### src/rtl/cpu_pkg.sv
// Shared mini-CPU constants and the instruction-fetch state type.
package cpu_pkg;

    localparam int unsigned ADDR_W  = 8;
    localparam int unsigned INSTR_W = 8;

    // Unwritten memory reads as zero, so running off a program halts.
    localparam logic [INSTR_W-1:0] OPC_HALT = 8'h00;

    typedef enum logic [1:0] {
        HALTED,
        LOADING,
        RUNNING
    } fetch_state_t;

endpackage

### src/rtl/imem_fetch_ctrl_if.sv
// Fetch-to-decode handshake: instruction word, its address and valid/ready.
interface imem_fetch_ctrl_if;
    import cpu_pkg::*;

    logic [INSTR_W-1:0] instr;
    logic [ADDR_W-1:0]  instr_pc;
    logic               instr_valid;
    logic               instr_ready;

    modport master (
        output instr,
        output instr_pc,
        output instr_valid,
        input  instr_ready
    );

    modport slave (
        input  instr,
        input  instr_pc,
        input  instr_valid,
        output instr_ready
    );

endinterface

### src/rtl/fetch_out_reg.sv
// Valid/ready output register for fetched words; flush drops the held word.
module fetch_out_reg
    import cpu_pkg::*;
(
    input  logic               clk,
    input  logic               rst,
    input  logic               flush,
    input  logic               load_en,
    input  logic [INSTR_W-1:0] in_instr,
    input  logic [ADDR_W-1:0]  in_pc,
    output logic               loadable,
    imem_fetch_ctrl_if.master  dec
);

    logic               valid_q;
    logic [INSTR_W-1:0] instr_q;
    logic [ADDR_W-1:0]  pc_q;

    assign loadable = !valid_q || dec.instr_ready;

    always_ff @(posedge clk) begin
        if (rst) begin
            valid_q <= 1'b0;
            instr_q <= '0;
            pc_q    <= '0;
        end else if (flush) begin
            valid_q <= 1'b0;
        end else if (loadable) begin
            // An accepted word with nothing behind it simply empties the register.
            valid_q <= load_en;
            if (load_en) begin
                instr_q <= in_instr;
                pc_q    <= in_pc;
            end
        end
    end

    assign dec.instr       = instr_q;
    assign dec.instr_pc    = pc_q;
    assign dec.instr_valid = valid_q;

endmodule

### src/rtl/imem_fetch_ctrl.sv
// Instruction memory fetch controller: owns the memory port, sequences program
// loading from address 0 and streams fetched words to decode.
module imem_fetch_ctrl
    import cpu_pkg::*;
(
    input  logic               clk,
    input  logic               rst,

    input  logic               load_start,
    input  logic               ld_valid,
    input  logic [INSTR_W-1:0] ld_data,
    input  logic               ld_last,
    output logic               ld_ready,

    input  logic               run_start,
    input  logic [ADDR_W-1:0]  start_addr,
    input  logic               halt_req,
    input  logic               redirect_valid,
    input  logic [ADDR_W-1:0]  redirect_addr,

    output logic [ADDR_W-1:0]  mem_addr,
    output logic               mem_we,
    output logic [INSTR_W-1:0] mem_wdata,
    input  logic [INSTR_W-1:0] mem_rdata,

    imem_fetch_ctrl_if.master  dec,
    output logic               halted
);

    fetch_state_t      state_q, state_d;
    logic [ADDR_W-1:0] pc_q, pc_d;
    logic [ADDR_W-1:0] ld_ptr_q, ld_ptr_d;
    logic              flush;
    logic              fetch_en;
    logic              out_loadable;
    logic              halt_word;

    // A presented HALT word stops fetching until decode takes it or a redirect.
    assign halt_word = dec.instr_valid && (dec.instr == OPC_HALT);

    always_ff @(posedge clk) begin
        if (rst) begin
            state_q  <= HALTED;
            pc_q     <= '0;
            ld_ptr_q <= '0;
        end else begin
            state_q  <= state_d;
            pc_q     <= pc_d;
            ld_ptr_q <= ld_ptr_d;
        end
    end

    always_comb begin
        state_d   = state_q;
        pc_d      = pc_q;
        ld_ptr_d  = ld_ptr_q;
        flush     = 1'b0;
        fetch_en  = 1'b0;
        mem_addr  = pc_q;
        mem_we    = 1'b0;
        mem_wdata = ld_data;

        unique case (state_q)
            HALTED: begin
                if (load_start) begin
                    state_d  = LOADING;
                    ld_ptr_d = '0;
                end else if (run_start) begin
                    state_d = RUNNING;
                    pc_d    = start_addr;
                end
            end
            LOADING: begin
                mem_addr = ld_ptr_q;
                if (ld_valid) begin
                    mem_we   = 1'b1;
                    ld_ptr_d = ld_ptr_q + ADDR_W'(1);
                    if (ld_last) begin
                        state_d = HALTED;
                    end
                end
            end
            RUNNING: begin
                if (redirect_valid) begin
                    pc_d  = redirect_addr;
                    flush = 1'b1;
                end else if (halt_word) begin
                    if (dec.instr_ready) begin
                        state_d = HALTED;
                        flush   = 1'b1;
                    end
                end else if (out_loadable) begin
                    fetch_en = 1'b1;
                    pc_d     = pc_q + ADDR_W'(1);
                end
            end
            default: begin
                state_d = HALTED;
            end
        endcase

        if (halt_req) begin
            state_d  = HALTED;
            pc_d     = pc_q;
            ld_ptr_d = ld_ptr_q;
            flush    = 1'b1;
            fetch_en = 1'b0;
            mem_we   = 1'b0;
        end
    end

    fetch_out_reg u_out_reg (
        .clk      (clk),
        .rst      (rst),
        .flush    (flush),
        .load_en  (fetch_en),
        .in_instr (mem_rdata),
        .in_pc    (pc_q),
        .loadable (out_loadable),
        .dec      (dec)
    );

    assign ld_ready = (state_q == LOADING);
    assign halted   = (state_q == HALTED);

endmodule

### src/flat_wrapper.sv
// flat-port wrapper written by rule: the top's interface ports become plain ports
module imem_fetch_ctrl_flat import cpu_pkg::*;
  (clk, rst, load_start, ld_valid, ld_data, ld_last, ld_ready, run_start, start_addr, halt_req, redirect_valid, redirect_addr, mem_addr, mem_we, mem_wdata, mem_rdata, halted, dec_instr, dec_instr_pc, dec_instr_valid, dec_instr_ready);
  imem_fetch_ctrl_if dec_i ();
  input  logic clk;
  input  logic rst;
  input  logic load_start;
  input  logic ld_valid;
  input  logic [INSTR_W-1:0] ld_data;
  input  logic ld_last;
  output logic ld_ready;
  input  logic run_start;
  input  logic [ADDR_W-1:0] start_addr;
  input  logic halt_req;
  input  logic redirect_valid;
  input  logic [ADDR_W-1:0] redirect_addr;
  output logic [ADDR_W-1:0] mem_addr;
  output logic mem_we;
  output logic [INSTR_W-1:0] mem_wdata;
  input  logic [INSTR_W-1:0] mem_rdata;
  output logic halted;
  output wire logic [$bits(dec_i.instr)-1:0] dec_instr;
  output wire logic [$bits(dec_i.instr_pc)-1:0] dec_instr_pc;
  output wire logic [$bits(dec_i.instr_valid)-1:0] dec_instr_valid;
  input wire logic [$bits(dec_i.instr_ready)-1:0] dec_instr_ready;
  assign dec_instr = dec_i.instr;
  assign dec_instr_pc = dec_i.instr_pc;
  assign dec_instr_valid = dec_i.instr_valid;
  assign dec_i.instr_ready = dec_instr_ready;
  imem_fetch_ctrl u_core (.clk(clk), .rst(rst), .load_start(load_start), .ld_valid(ld_valid), .ld_data(ld_data), .ld_last(ld_last), .ld_ready(ld_ready), .run_start(run_start), .start_addr(start_addr), .halt_req(halt_req), .redirect_valid(redirect_valid), .redirect_addr(redirect_addr), .mem_addr(mem_addr), .mem_we(mem_we), .mem_wdata(mem_wdata), .mem_rdata(mem_rdata), .dec(dec_i), .halted(halted));
endmodule
### config.mk
export PLATFORM = ihp-sg13g2
export DESIGN_NAME = imem_fetch_ctrl_flat
export DESIGN_NICKNAME = d
export VERILOG_FILES = /design/src/rtl/cpu_pkg.sv /design/src/rtl/imem_fetch_ctrl_if.sv /design/src/rtl/fetch_out_reg.sv /design/src/rtl/imem_fetch_ctrl.sv /design/src/flat_wrapper.sv
export SDC_FILE = /design/constraint.sdc
export NUM_CORES = 1
export LEC_CHECK = 0
export BUFFER_PORTS_ARGS = -buffer_cell sg13g2_buf_4
export CAP_MARGIN = 40
export CORE_UTILIZATION = 47
export CTS_CLUSTER_DIAMETER = 60
export DETAILED_ROUTE_END_ITERATION = 10
export GPL_TIMING_DRIVEN = 0
export HOLD_SLACK_MARGIN = 0.15
export PLACE_DENSITY = 0.84
export SETUP_SLACK_MARGIN = 0.15
export SLEW_MARGIN = 20
export SYNTH_ARGS = -nofsm -noshare
export SYNTH_HDL_FRONTEND = slang
export SYNTH_SLANG_ARGS = --single-unit
export TNS_END_PERCENT = 100
### constraint.sdc
create_clock -name clk -period 1.14 [get_ports clk]
set_clock_uncertainty 0.1 [all_clocks]
set_input_delay 0.228 -clock clk [delete_from_list [all_inputs] [get_ports clk]]
set_output_delay 0.228 -clock clk [all_outputs]
set_load 0.005 [all_outputs]
==> impl_metrics.ini, run 1 <==
[outcome]
status = finished, violations left
violations = negative setup slack

[critical_path]
start_kind = register
cp.required_ns = 1.13
crit_arrival_ns = 1.51
critPathMaxFanout = 6
worstReg2RegStart = u_core.state_q[0]
regToRegSetupSlack_ns = -0.38
worstSetupPathType = reg2reg
critPathCaptureType = register
reg2reg_depth = 12
rr_endpoint = u_core.pc_q[7]

[routing]
dr_wl_metal3_mm = 4.65
drtAntennaViolNets = 0
wire_per_inst_um = 28.3
wl_metal4_mm = 1.42
viasPerCell = 5.80
drc = 0
drt_iter0_drc = 217
vias = 2525
wl_metal2_mm = 6.21
routed_wirelength_mm = 12.3
first_pass_iters = 4

[logic_synthesis]
yosysUniqueCellTypes = 34
yosys.area.top_type = dfrbpq_1
synth_top_cells_by_area = dfrbpq_1 44%, nand2_1 6.6%, a21oi_1 4.9%, mux2_1 4.2%, a21oi_2 3.8%
synth_commonest_cells = 35 x dfrbpq_1, 35 x nand2_1, 21 x a21oi_1
ys_ff_latch = 35
synth_seq_area_share_pct = 44.3
syn_inst = 251
synthFlopType = dfrbpq_1
yosysTopAreaCellShare_pct = 44.3
syn_area_sq_um = 3870
syn_area_per_cell_sq_um = 15.4
synth-warning-count = 1

[power_and_ir_drop]
pwr_density_cell_nw_per_um2 = 417
leakagePower_nw = 154
vdd.ir_drop.worst_uv = 9310
power.total_mw = 2.73

[global_routing]
grt_pass1_vias = 2327
grt_usage_pct = 10.0
antenna_found_initial = 0
grt_pass1_wl_mm = 17.2
grt_start_max_net_pins = 9
grt_overflow = 0

[hold_path]
min_from = start_addr[0]
hold_end = u_core.pc_q[0]
worstHoldPathCells = 5
hold_path.class = in2reg

[job]
max_cap_viol_count = 0

[cts]
cts_tree = built
clk_latency_ns = 0.23
cts_buffers = 9
clk_pin_slew_ns = 0.04
cts_max_path_buffers = 2
h-tree-depth = 3
clockRootBuffer = buf_4
clock-sinks = 35

[finish]
drive_above_1_share_pct = 40.7
fin_util_pct = 83.6
nNetsFinal = 473
n_antenna_cell = 0
syn2layout_area_growth_pct = 69.6

[timing]
drv_fanout = 0
slew_headroom_pct = 90.2
layout_min_cycle_time_ns = 1.52
setup_viol = 43
worst_slew_pin_slew_ns = 0.246
hold_viol = 0
slew_violations = 0
rsz0062_at_grt = yes
period_share_pct = 133
setup_slack_ns = -0.380
fmax_mhz = 658

[floorplan]
initial_core_util_pct = 49.3
die-area_sq_um = 15800
ios = 77
die_w_um = 126
nWellTaps = 0
coreArea_sq_um = 7850
num_rows = 23
die_h_um = 126

[place]
place_congestion = 0.510
hpwl_mm = 7.04
portBuffers = 65
## worst max-delay path, stage by stage (launching register included)
cell	delay, ns
dfrbpq_2	0.19
buf_8	0.08
buf_16	0.07
nand2b_2	0.12
buf_1	0.09
buf_2	0.09
nor3_2	0.10
a221oi_1	0.08
buf_2	0.13
buf_8	0.09
buf_8	0.07
o21ai_1	0.06
a21oi_1	0.11
## placed cells by master (no fill, tap or decap), types with 6 or more instances in the layout
cell           synthesis  layout
dfrbpq_1              35      32
o21ai_1               11      11
nand2_1               35      17
nand3_1                7       7
buf_1                 18      49
xor2_1                 6       6
buf_16                 0       7
nor2_2                 0      11
a21oi_2               10      16
a21o_1                 7       7
a21oi_1               21      15
mux2_1                 9       9
nand2_2               11      29
dlygate4sd3_1          0      14
tiehi                  1      35
buf_8                  3      19
inv_1                 12      16
buf_2                  3      10
buf_4                  1      71
## per-layer routing
| layer | vias up | part of all wire [%] | track usage (%) |
|---|---|---|---|
| Metal5 | - | 0.34 | 0 |
| Metal4 | 5 | 12 | 0.634 |
| Metal3 | 159 | 38 | 12.9 |
| Metal2 | 1163 | 50 | 28.8 |
| Metal1 | 1198 | - | - |
## final cells by class
| cell class | instances | area, sq um |
|---|---|---|
| plain buffers | 25 | 341 |
| clock buffers | 9 | 131 |
| clock inverters | 5 | 27.2 |
| fillers | 263 | 1290 |
| inverters | 13 | 78.0 |
| multi-input cells | 177 | 2010 |
| flip-flops and latches | 35 | 1720 |
| tie cells | 35 | 254 |
| repair buffers | 136 | 2000 |
## stage by stage
step	TNS, ns	instance area [sq um]	std cells	hold slack (ns)	worst slack [ns]
CTS	-9.28	6330	425	0.151	-0.276
finish	-12.26	6560	435	0.169	-0.380
global placement	-6.25	5070	350	0.193	-0.328
detailed placement	-17.08	5150	361	0.201	-0.723
floorplan	-1.03	4120	285	0.185	-0.0940
global route	-15.22	6560	435	0.158	-0.451
## sequential cells by signal (all words and copies together), names as in the netlist
register / flops
u_core.ld_ptr_q: 8
u_core.pc_q: 8
u_core.u_out_reg.dec.instr: 8
u_core.u_out_reg.dec.instr_pc: 8
u_core.state_q: 2
u_core.u_out_reg.dec.instr_valid: 1
## where the power goes
part	total (mW)	switching, mW	internal (mW)
clock network	0.617	0.314	0.303
registers	1.71	0.0205	1.69
logic	0.411	0.172	0.239
total	2.73	0.507	2.23
## how the worst max path moves through the flow
| stage | cells past startpoint | startpoint | endpoint |
|---|---|---|---|
| after floorplan | 7 | u_core.state_q[1] | u_core.u_out_reg.dec.instr_pc[4] |
| after global placement | 7 | redirect_valid | u_core.u_out_reg.dec.instr_pc[4] |
| after detailed placement | 9 | u_core.state_q[1] | u_core.u_out_reg.dec.instr_pc[6] |
| after CTS | 7 | u_core.state_q[1] | mem_addr[0] |
| after global routing | 6 | u_core.pc_q[2] | u_core.pc_q[7] |
| final | 12 | u_core.state_q[0] | u_core.pc_q[7] |
## what timing repair did
| item | in CTS | in global routing |
|---|---|---|
| gates resized for setup | 79 | 29 |
| pin swaps | 20 | 29 |
| hold buffers | 14 | 0 |
| hold endpoints to repair | 12 | 0 |
| setup endpoints to repair | 45 | 45 |
| setup buffers | 36 | 10 |
## cell families (layout without fill, tap and decap cells)
group                     count (synthesis)  count (layout)  share of synthesized area [%]
and+or+nand+nor                         104             104                           24.3
AOI/OAI and AO/OA                        54              54                           15.1
buffers and inverters                    38             188                           8.16
DFF                                      35              35                           44.3
xor gates and xnor gates                 10              10                           3.75
muxes                                     9               9                           4.22
other                                     1              35                          0.188
(Power assumes the default switching activity.)
==> run 2, diff against run 1 <==
- PLACE_DENSITY: 0.84 -> default
- PLACE_DENSITY_LB_ADDON: default -> 0.1
==> run 2 against run 1 <==
Against the previous run: the run still ends with negative setup slack unresolved; global-route usage decreased by 1.0 points; wire length decreased by 5.5%; die area unchanged; utilization decreased by 0.28 points; critical endpoint is now u_core.ld_ptr_q[7].
==> impl_metrics.ini, run 2 (same netlist as run 1, synthesis figures left out) <==
[floorplan]
num_rows = 23
die_h_um = 126
die_w_um = 126
die-area_sq_um = 15800
coreArea_sq_um = 7850
initial_core_util_pct = 49.3
ios = 77
nWellTaps = 0

[place]
postPlaceCellArea_sq_um = 5150
dp_slack_ns = -0.733
place_congestion = 0.537
hpwl_mm = 6.94
portBuffers = 65

[critical_path]
critPathMaxFanout = 8
crit_arrival_ns = 1.51
worstSetupPathType = reg2reg
critPathCaptureType = register
cp.required_ns = 1.15
start_kind = register

[cts]
clk_pin_slew_ns = 0.05
clock-sinks = 35
clockRootBuffer = buf_4
cts_buffers = 9
cts_tree = built
clk_latency_ns = 0.23
cts_max_path_buffers = 2
h-tree-depth = 3

[power_and_ir_drop]
leakagePower_nw = 155
pwr-share-seq_pct = 62.0
p_clk_share_pct = 23.1
netSwitchingFraction_pct = 19.0
pwr_density_cell_nw_per_um2 = 421
p_switching_uw = 522
combPwrFrac_pct = 14.9
vdd.ir_drop.worst_uv = 11000
p_int_mw = 2.23

[timing]
rsz0062_at_grt = yes
slew_headroom_pct = 90.6
setup_viol = 44
worst_slew_pin_slew_ns = 0.235
hold_viol = 0
period_share_pct = 132
layout_min_cycle_time_ns = 1.51
fmax_mhz = 664
slew_violations = 0
setup_slack_ns = -0.366
drv_fanout = 0

[global_routing]
grt_pass1_vias = 2313
antenna_found_initial = 0
grt_start_max_net_pins = 9
grt_usage_pct = 9.05
grt_overflow = 0
grt_pass1_wl_mm = 15.6

[outcome]
status = finished, violations left
violations = negative setup slack

[routing]
vias = 2372
drc = 0
wire_per_inst_um = 27.0
first_pass_iters = 4
viasPerCell = 5.50
routed_wirelength_mm = 11.6
drt_iter0_drc = 174
drtAntennaViolNets = 0

[finish]
nNetsFinal = 469
final_common_cell = buf_4
drive_above_1_share_pct = 40.4
syn2layout_area_growth_pct = 69.0
n_antenna_cell = 0
layout_common_cells = 72 x buf_4, 39 x buf_1, 35 x tiehi
post-route-cell-area_sq_um = 6540

[hold_path]
hold_path.class = in2reg

[job]
max_cap_viol_count = 0
## run 2: cell type report
type | count | area [sq um]
multi-input cells | 177 | 1980
clock inverters | 5 | 27.2
fillers | 273 | 1310
clock buffers | 9 | 131
plain buffers | 25 | 339
repair buffers | 132 | 2010
inverters | 13 | 74.4
flip-flops and latches | 35 | 1720
tie cells | 35 | 254
## run 2: metal layers
metal / wire length, um / global-route usage, % / up-vias
Metal2: 6470 / 25.1 / 1085
Metal3: 4580 / 12.7 / 94
Metal1: - / - / 1186
Metal5: 54 / 0 / -
Metal4: 531 / 0 / 7
## run 2: worst max-delay path, stage by stage (launching register included)
cell,delay (ns)
dfrbpq_1,0.19
buf_8,0.08
buf_16,0.07
nand2b_1,0.10
buf_1,0.09
buf_1,0.06
buf_1,0.07
buf_1,0.07
buf_1,0.07
buf_1,0.06
buf_1,0.07
buf_1,0.07
a21o_1,0.13
buf_8,0.10
nor2_1,0.05
## run 2: power groups by stage
stage                     Combinational (mW)  Clock (mW)  Sequential [mW]
final                                  0.410       0.636             1.71
after CTS                              0.369       0.631             1.70
after global routing                   0.436       0.689             1.71
after detailed placement               0.259           0             1.72
after floorplan                        0.129           0             1.72
after global placement                 0.248           0             1.73
## run 2: what timing repair did
item	in CTS	in global routing
hold buffers	17	0
endpoints found under the hold margin	13	0
setup buffers	34	5
pin swaps	17	11
setup endpoints to repair	45	45
cloned	0	0
gates resized for setup	77	22
## run 2: final timing paths
path                                          from  cells after the start                          endpoint  slack, ns
setup / recovery                 u_core.state_q[1]                     14                u_core.ld_ptr_q[7]      -0.37
hold / removal                       start_addr[5]                      5                    u_core.pc_q[5]       0.18
setup reg to reg                 u_core.state_q[1]                     14                u_core.ld_ptr_q[7]      -0.37
hold reg to reg   u_core.u_out_reg.dec.instr_pc[5]                      2  u_core.u_out_reg.dec.instr_pc[5]       0.21
## run 2: metrics by stage
step	power (mW)	utilization [%]	cells	hold WS [ns]	TNS (ns)
floorplan	1.85	-	285	0.185	-1.03
global placement	1.97	64.6	350	0.190	-6.68
detailed placement	1.98	65.6	361	0.194	-16.89
CTS	2.70	81.0	426	0.155	-8.82
global route	2.83	83.3	431	0.168	-15.61
finish	2.75	83.3	431	0.178	-13.05
==> run 3, diff against run 2 <==
- BUFFER_PORTS_ARGS: -buffer_cell sg13g2_buf_4 -> -buffer_cell sg13g2_buf_2
- SYNTH_HIERARCHICAL: default -> 1
==> run 3 against run 2 <==
Against the previous run: the run still ends with negative setup slack unresolved; count of clock-buffer cells in the layout stayed put; critical path depth is 3 lower; register-to-register slack worse by 0.02 ns; sequential power hardly changed; die area is 1.1% higher; synthesized area is 1.5% higher; sequential cell count stayed put; non-clock buffer count is 14 lower; combinational power is 19% lower; via count is 5.3% lower.
==> impl_metrics.ini, run 3 <==
[hold_path]
min_from = start_addr[2]
hold_path.class = in2reg
worstHoldPathCells = 4
hold_end = u_core/pc_q[2]

[timing]
setup_slack_ns = -0.389
hold_viol = 0
period_share_pct = 134
slew_violations = 0
slew_headroom_pct = 91.6
setup_viol = 44
worst_slew_pin_slew_ns = 0.210
rsz0062_at_grt = yes
fmax_mhz = 654
layout_min_cycle_time_ns = 1.53
final.setup.tns_ns = -13.03
drv_fanout = 0

[power_and_ir_drop]
p_int_mw = 2.17
pwr_density_cell_nw_per_um2 = 455
p_clk_share_pct = 22.8
p_switching_uw = 469
leakagePower_nw = 174
vdd.ir_drop.worst_uv = 3470
pwr-share-seq_pct = 64.6
netSwitchingFraction_pct = 17.7
power.total_mw = 2.64
combPwrFrac_pct = 12.6

[critical_path]
reg2reg_depth = 11
crit_arrival_ns = 1.54
cp.required_ns = 1.15
start_kind = register
regToRegSetupSlack_ns = -0.39
critPathMaxFanout = 8
worstReg2RegStart = u_core/state_q[0]
rr_endpoint = u_core/u_out_reg/dec.instr[6]
worstSetupPathType = reg2reg
critPathCaptureType = register

[cts]
cts_buffers = 9
clk_pin_slew_ns = 0.04
h-tree-depth = 3
cts_max_path_buffers = 2
clock-sinks = 35
cts_tree = built
clockRootBuffer = buf_4
clk_latency_ns = 0.22

[global_routing]
grt_start_max_net_pins = 9
grt_pass1_vias = 2224
grt_pass1_wl_mm = 14.3
antenna_found_initial = 0
grt_overflow = 0
grt_usage_pct = 8.21

[finish]
nNetsFinal = 457
fin_util_pct = 73.6
n_antenna_cell = 0
final_common_cell = buf_2
register_area_sq_um = 1720
multi_input_area_sq_um = 2040
nFillCells = 355
layout_common_cells = 75 x buf_2, 40 x buf_1, 35 x nor2b_1, 35 x tiehi, 32 x dfrbpq_1
syn2layout_area_growth_pct = 47.9
drive_above_1_share_pct = 32.2

[routing]
drc = 0
routed_wirelength_mm = 9.61
drtAntennaViolNets = 0
drt_iter0_drc = 151
viasPerCell = 5.36
wl_metal2_mm = 5.33
vias = 2247
wire_per_inst_um = 22.9
dr_wl_metal3_mm = 3.97
first_pass_iters = 4
wl_metal4_um = 308

[logic_synthesis]
yosys.area.top_type = dfrbpq_1
yosysUniqueCellTypes = 32
ys_ff_latch = 35
synth-warning-count = 5
syn_inst = 249
synth_seq_area_share_pct = 43.7
synth_commonest_cells = 39 x nor2b_1, 35 x dfrbpq_1, 19 x o21ai_1
synthFlopType = dfrbpq_1
syn_area_per_cell_sq_um = 15.8
yosysTopAreaCellShare_pct = 43.7
syn_area_sq_um = 3930
yosysMostFrequentCell = nor2b_1
synth_top_cells_by_area = dfrbpq_1 44%, nor2b_1 9.0%, mux2_1 7.4%, o21ai_1 4.4%, a21oi_1 4.2%

[outcome]
violations = negative setup slack
status = finished, violations left

[job]
max_cap_viol_count = 0

[floorplan]
die-area_sq_um = 16000
initial_core_util_pct = 49.8
coreArea_sq_um = 7890
die_h_um = 126
ios = 77
num_rows = 23
die_w_um = 126
nWellTaps = 0

[place]
portBuffers = 67
place_congestion = 0.587
hpwl_mm = 6.89
run 3: cell types whose count changed after synthesis, moves of 7 or more:
cell     change
nand2_2     -11
mux2_1       +7
nor2b_1     +36
a21oi_2     -10
o21ai_1      +8
nand2_1     -19
run 3: cells by family (layout without fill, tap and decap cells):
| logic type | after synthesis | count (layout) | share of synthesized area [%] |
|---|---|---|---|
| buffers and inverters | 30 | 167 | 6.52 |
| DFF | 35 | 35 | 43.7 |
| muxes | 22 | 22 | 10.4 |
| and+or+nand+nor | 106 | 106 | 24.4 |
| xor gates and xnor gates | 8 | 8 | 2.96 |
| AOI/OAI and AO/OA | 46 | 46 | 11.6 |
| other | 2 | 35 | 0.370 |
run 3: power by group through the flow:
stage	clock (mW)	combinational [mW]	sequential, mW
final	0.603	0.333	1.71
after global routing	0.680	0.360	1.71
after CTS	0.624	0.291	1.71
after detailed placement	0	0.244	1.73
after global placement	0	0.234	1.73
after floorplan	0	0.146	1.72
run 3: worst max-delay path by stage:
stage	from	to	slack, ns	cells past startpoint
after floorplan	u_core/state_q[0]	u_core/u_out_reg/dec.instr[0]	-0.37	9
after global placement	redirect_valid	u_core/u_out_reg/dec.instr_pc[2]	-0.57	8
after detailed placement	u_core/state_q[0]	u_core/u_out_reg/dec.instr_pc[3]	-0.96	11
after CTS	u_core/state_q[0]	u_core/u_out_reg/dec.instr[1]	-0.37	10
after global routing	u_core/state_q[0]	u_core/u_out_reg/dec.instr_pc[6]	-0.46	11
final	u_core/state_q[0]	u_core/u_out_reg/dec.instr[6]	-0.39	11
run 3: worst max-delay path, cell delays in order (launching register included):
cell,delay (ns)
dfrbpq_1,0.19
buf_8,0.07
nand2b_2,0.09
buf_8,0.08
buf_16,0.06
buf_2,0.11
a21oi_1,0.05
or2_1,0.14
nor3_2,0.16
buf_8,0.12
buf_16,0.07
mux2_1,0.15
run 3: repair_timing:
item	4_1_cts	5_1_grt
endpoints found under the hold margin	6	3
pin swaps	7	8
gates resized for setup	33	20
setup buffers	25	12
hold buffers	7	3
endpoints found under the setup margin	45	45
run 3: stage by stage:
step / worst slack (ns) / instances / hold WS, ns / instance area, sq um
finish: -0.389 / 419 / 0.158 / 5810
global route: -0.458 / 419 / 0.154 / 5810
CTS: -0.367 / 404 / 0.147 / 5540
detailed placement: -0.959 / 358 / 0.215 / 4890
global placement: -0.566 / 349 / 0.213 / 4820
floorplan: -0.367 / 282 / 0.177 / 4220
run 3: area by class of cell:
class,instances,area share (%)
flip-flops and latches,35,29.6
plain buffers,20,3.78
clock buffers,9,2.25
inverters,10,1.06
multi-input cells,182,35.1
repair buffers,123,23.3
clock inverters,5,0.469
tie cells,35,4.37
run 3: per-layer routing:
| metal | share of wire (%) | global-route usage [%] |
|---|---|---|
| Metal5 | 0 | 0 |
| Metal4 | 3.2 | 0.119 |
| Metal3 | 41 | 12.0 |
| Metal2 | 55 | 22.0 |
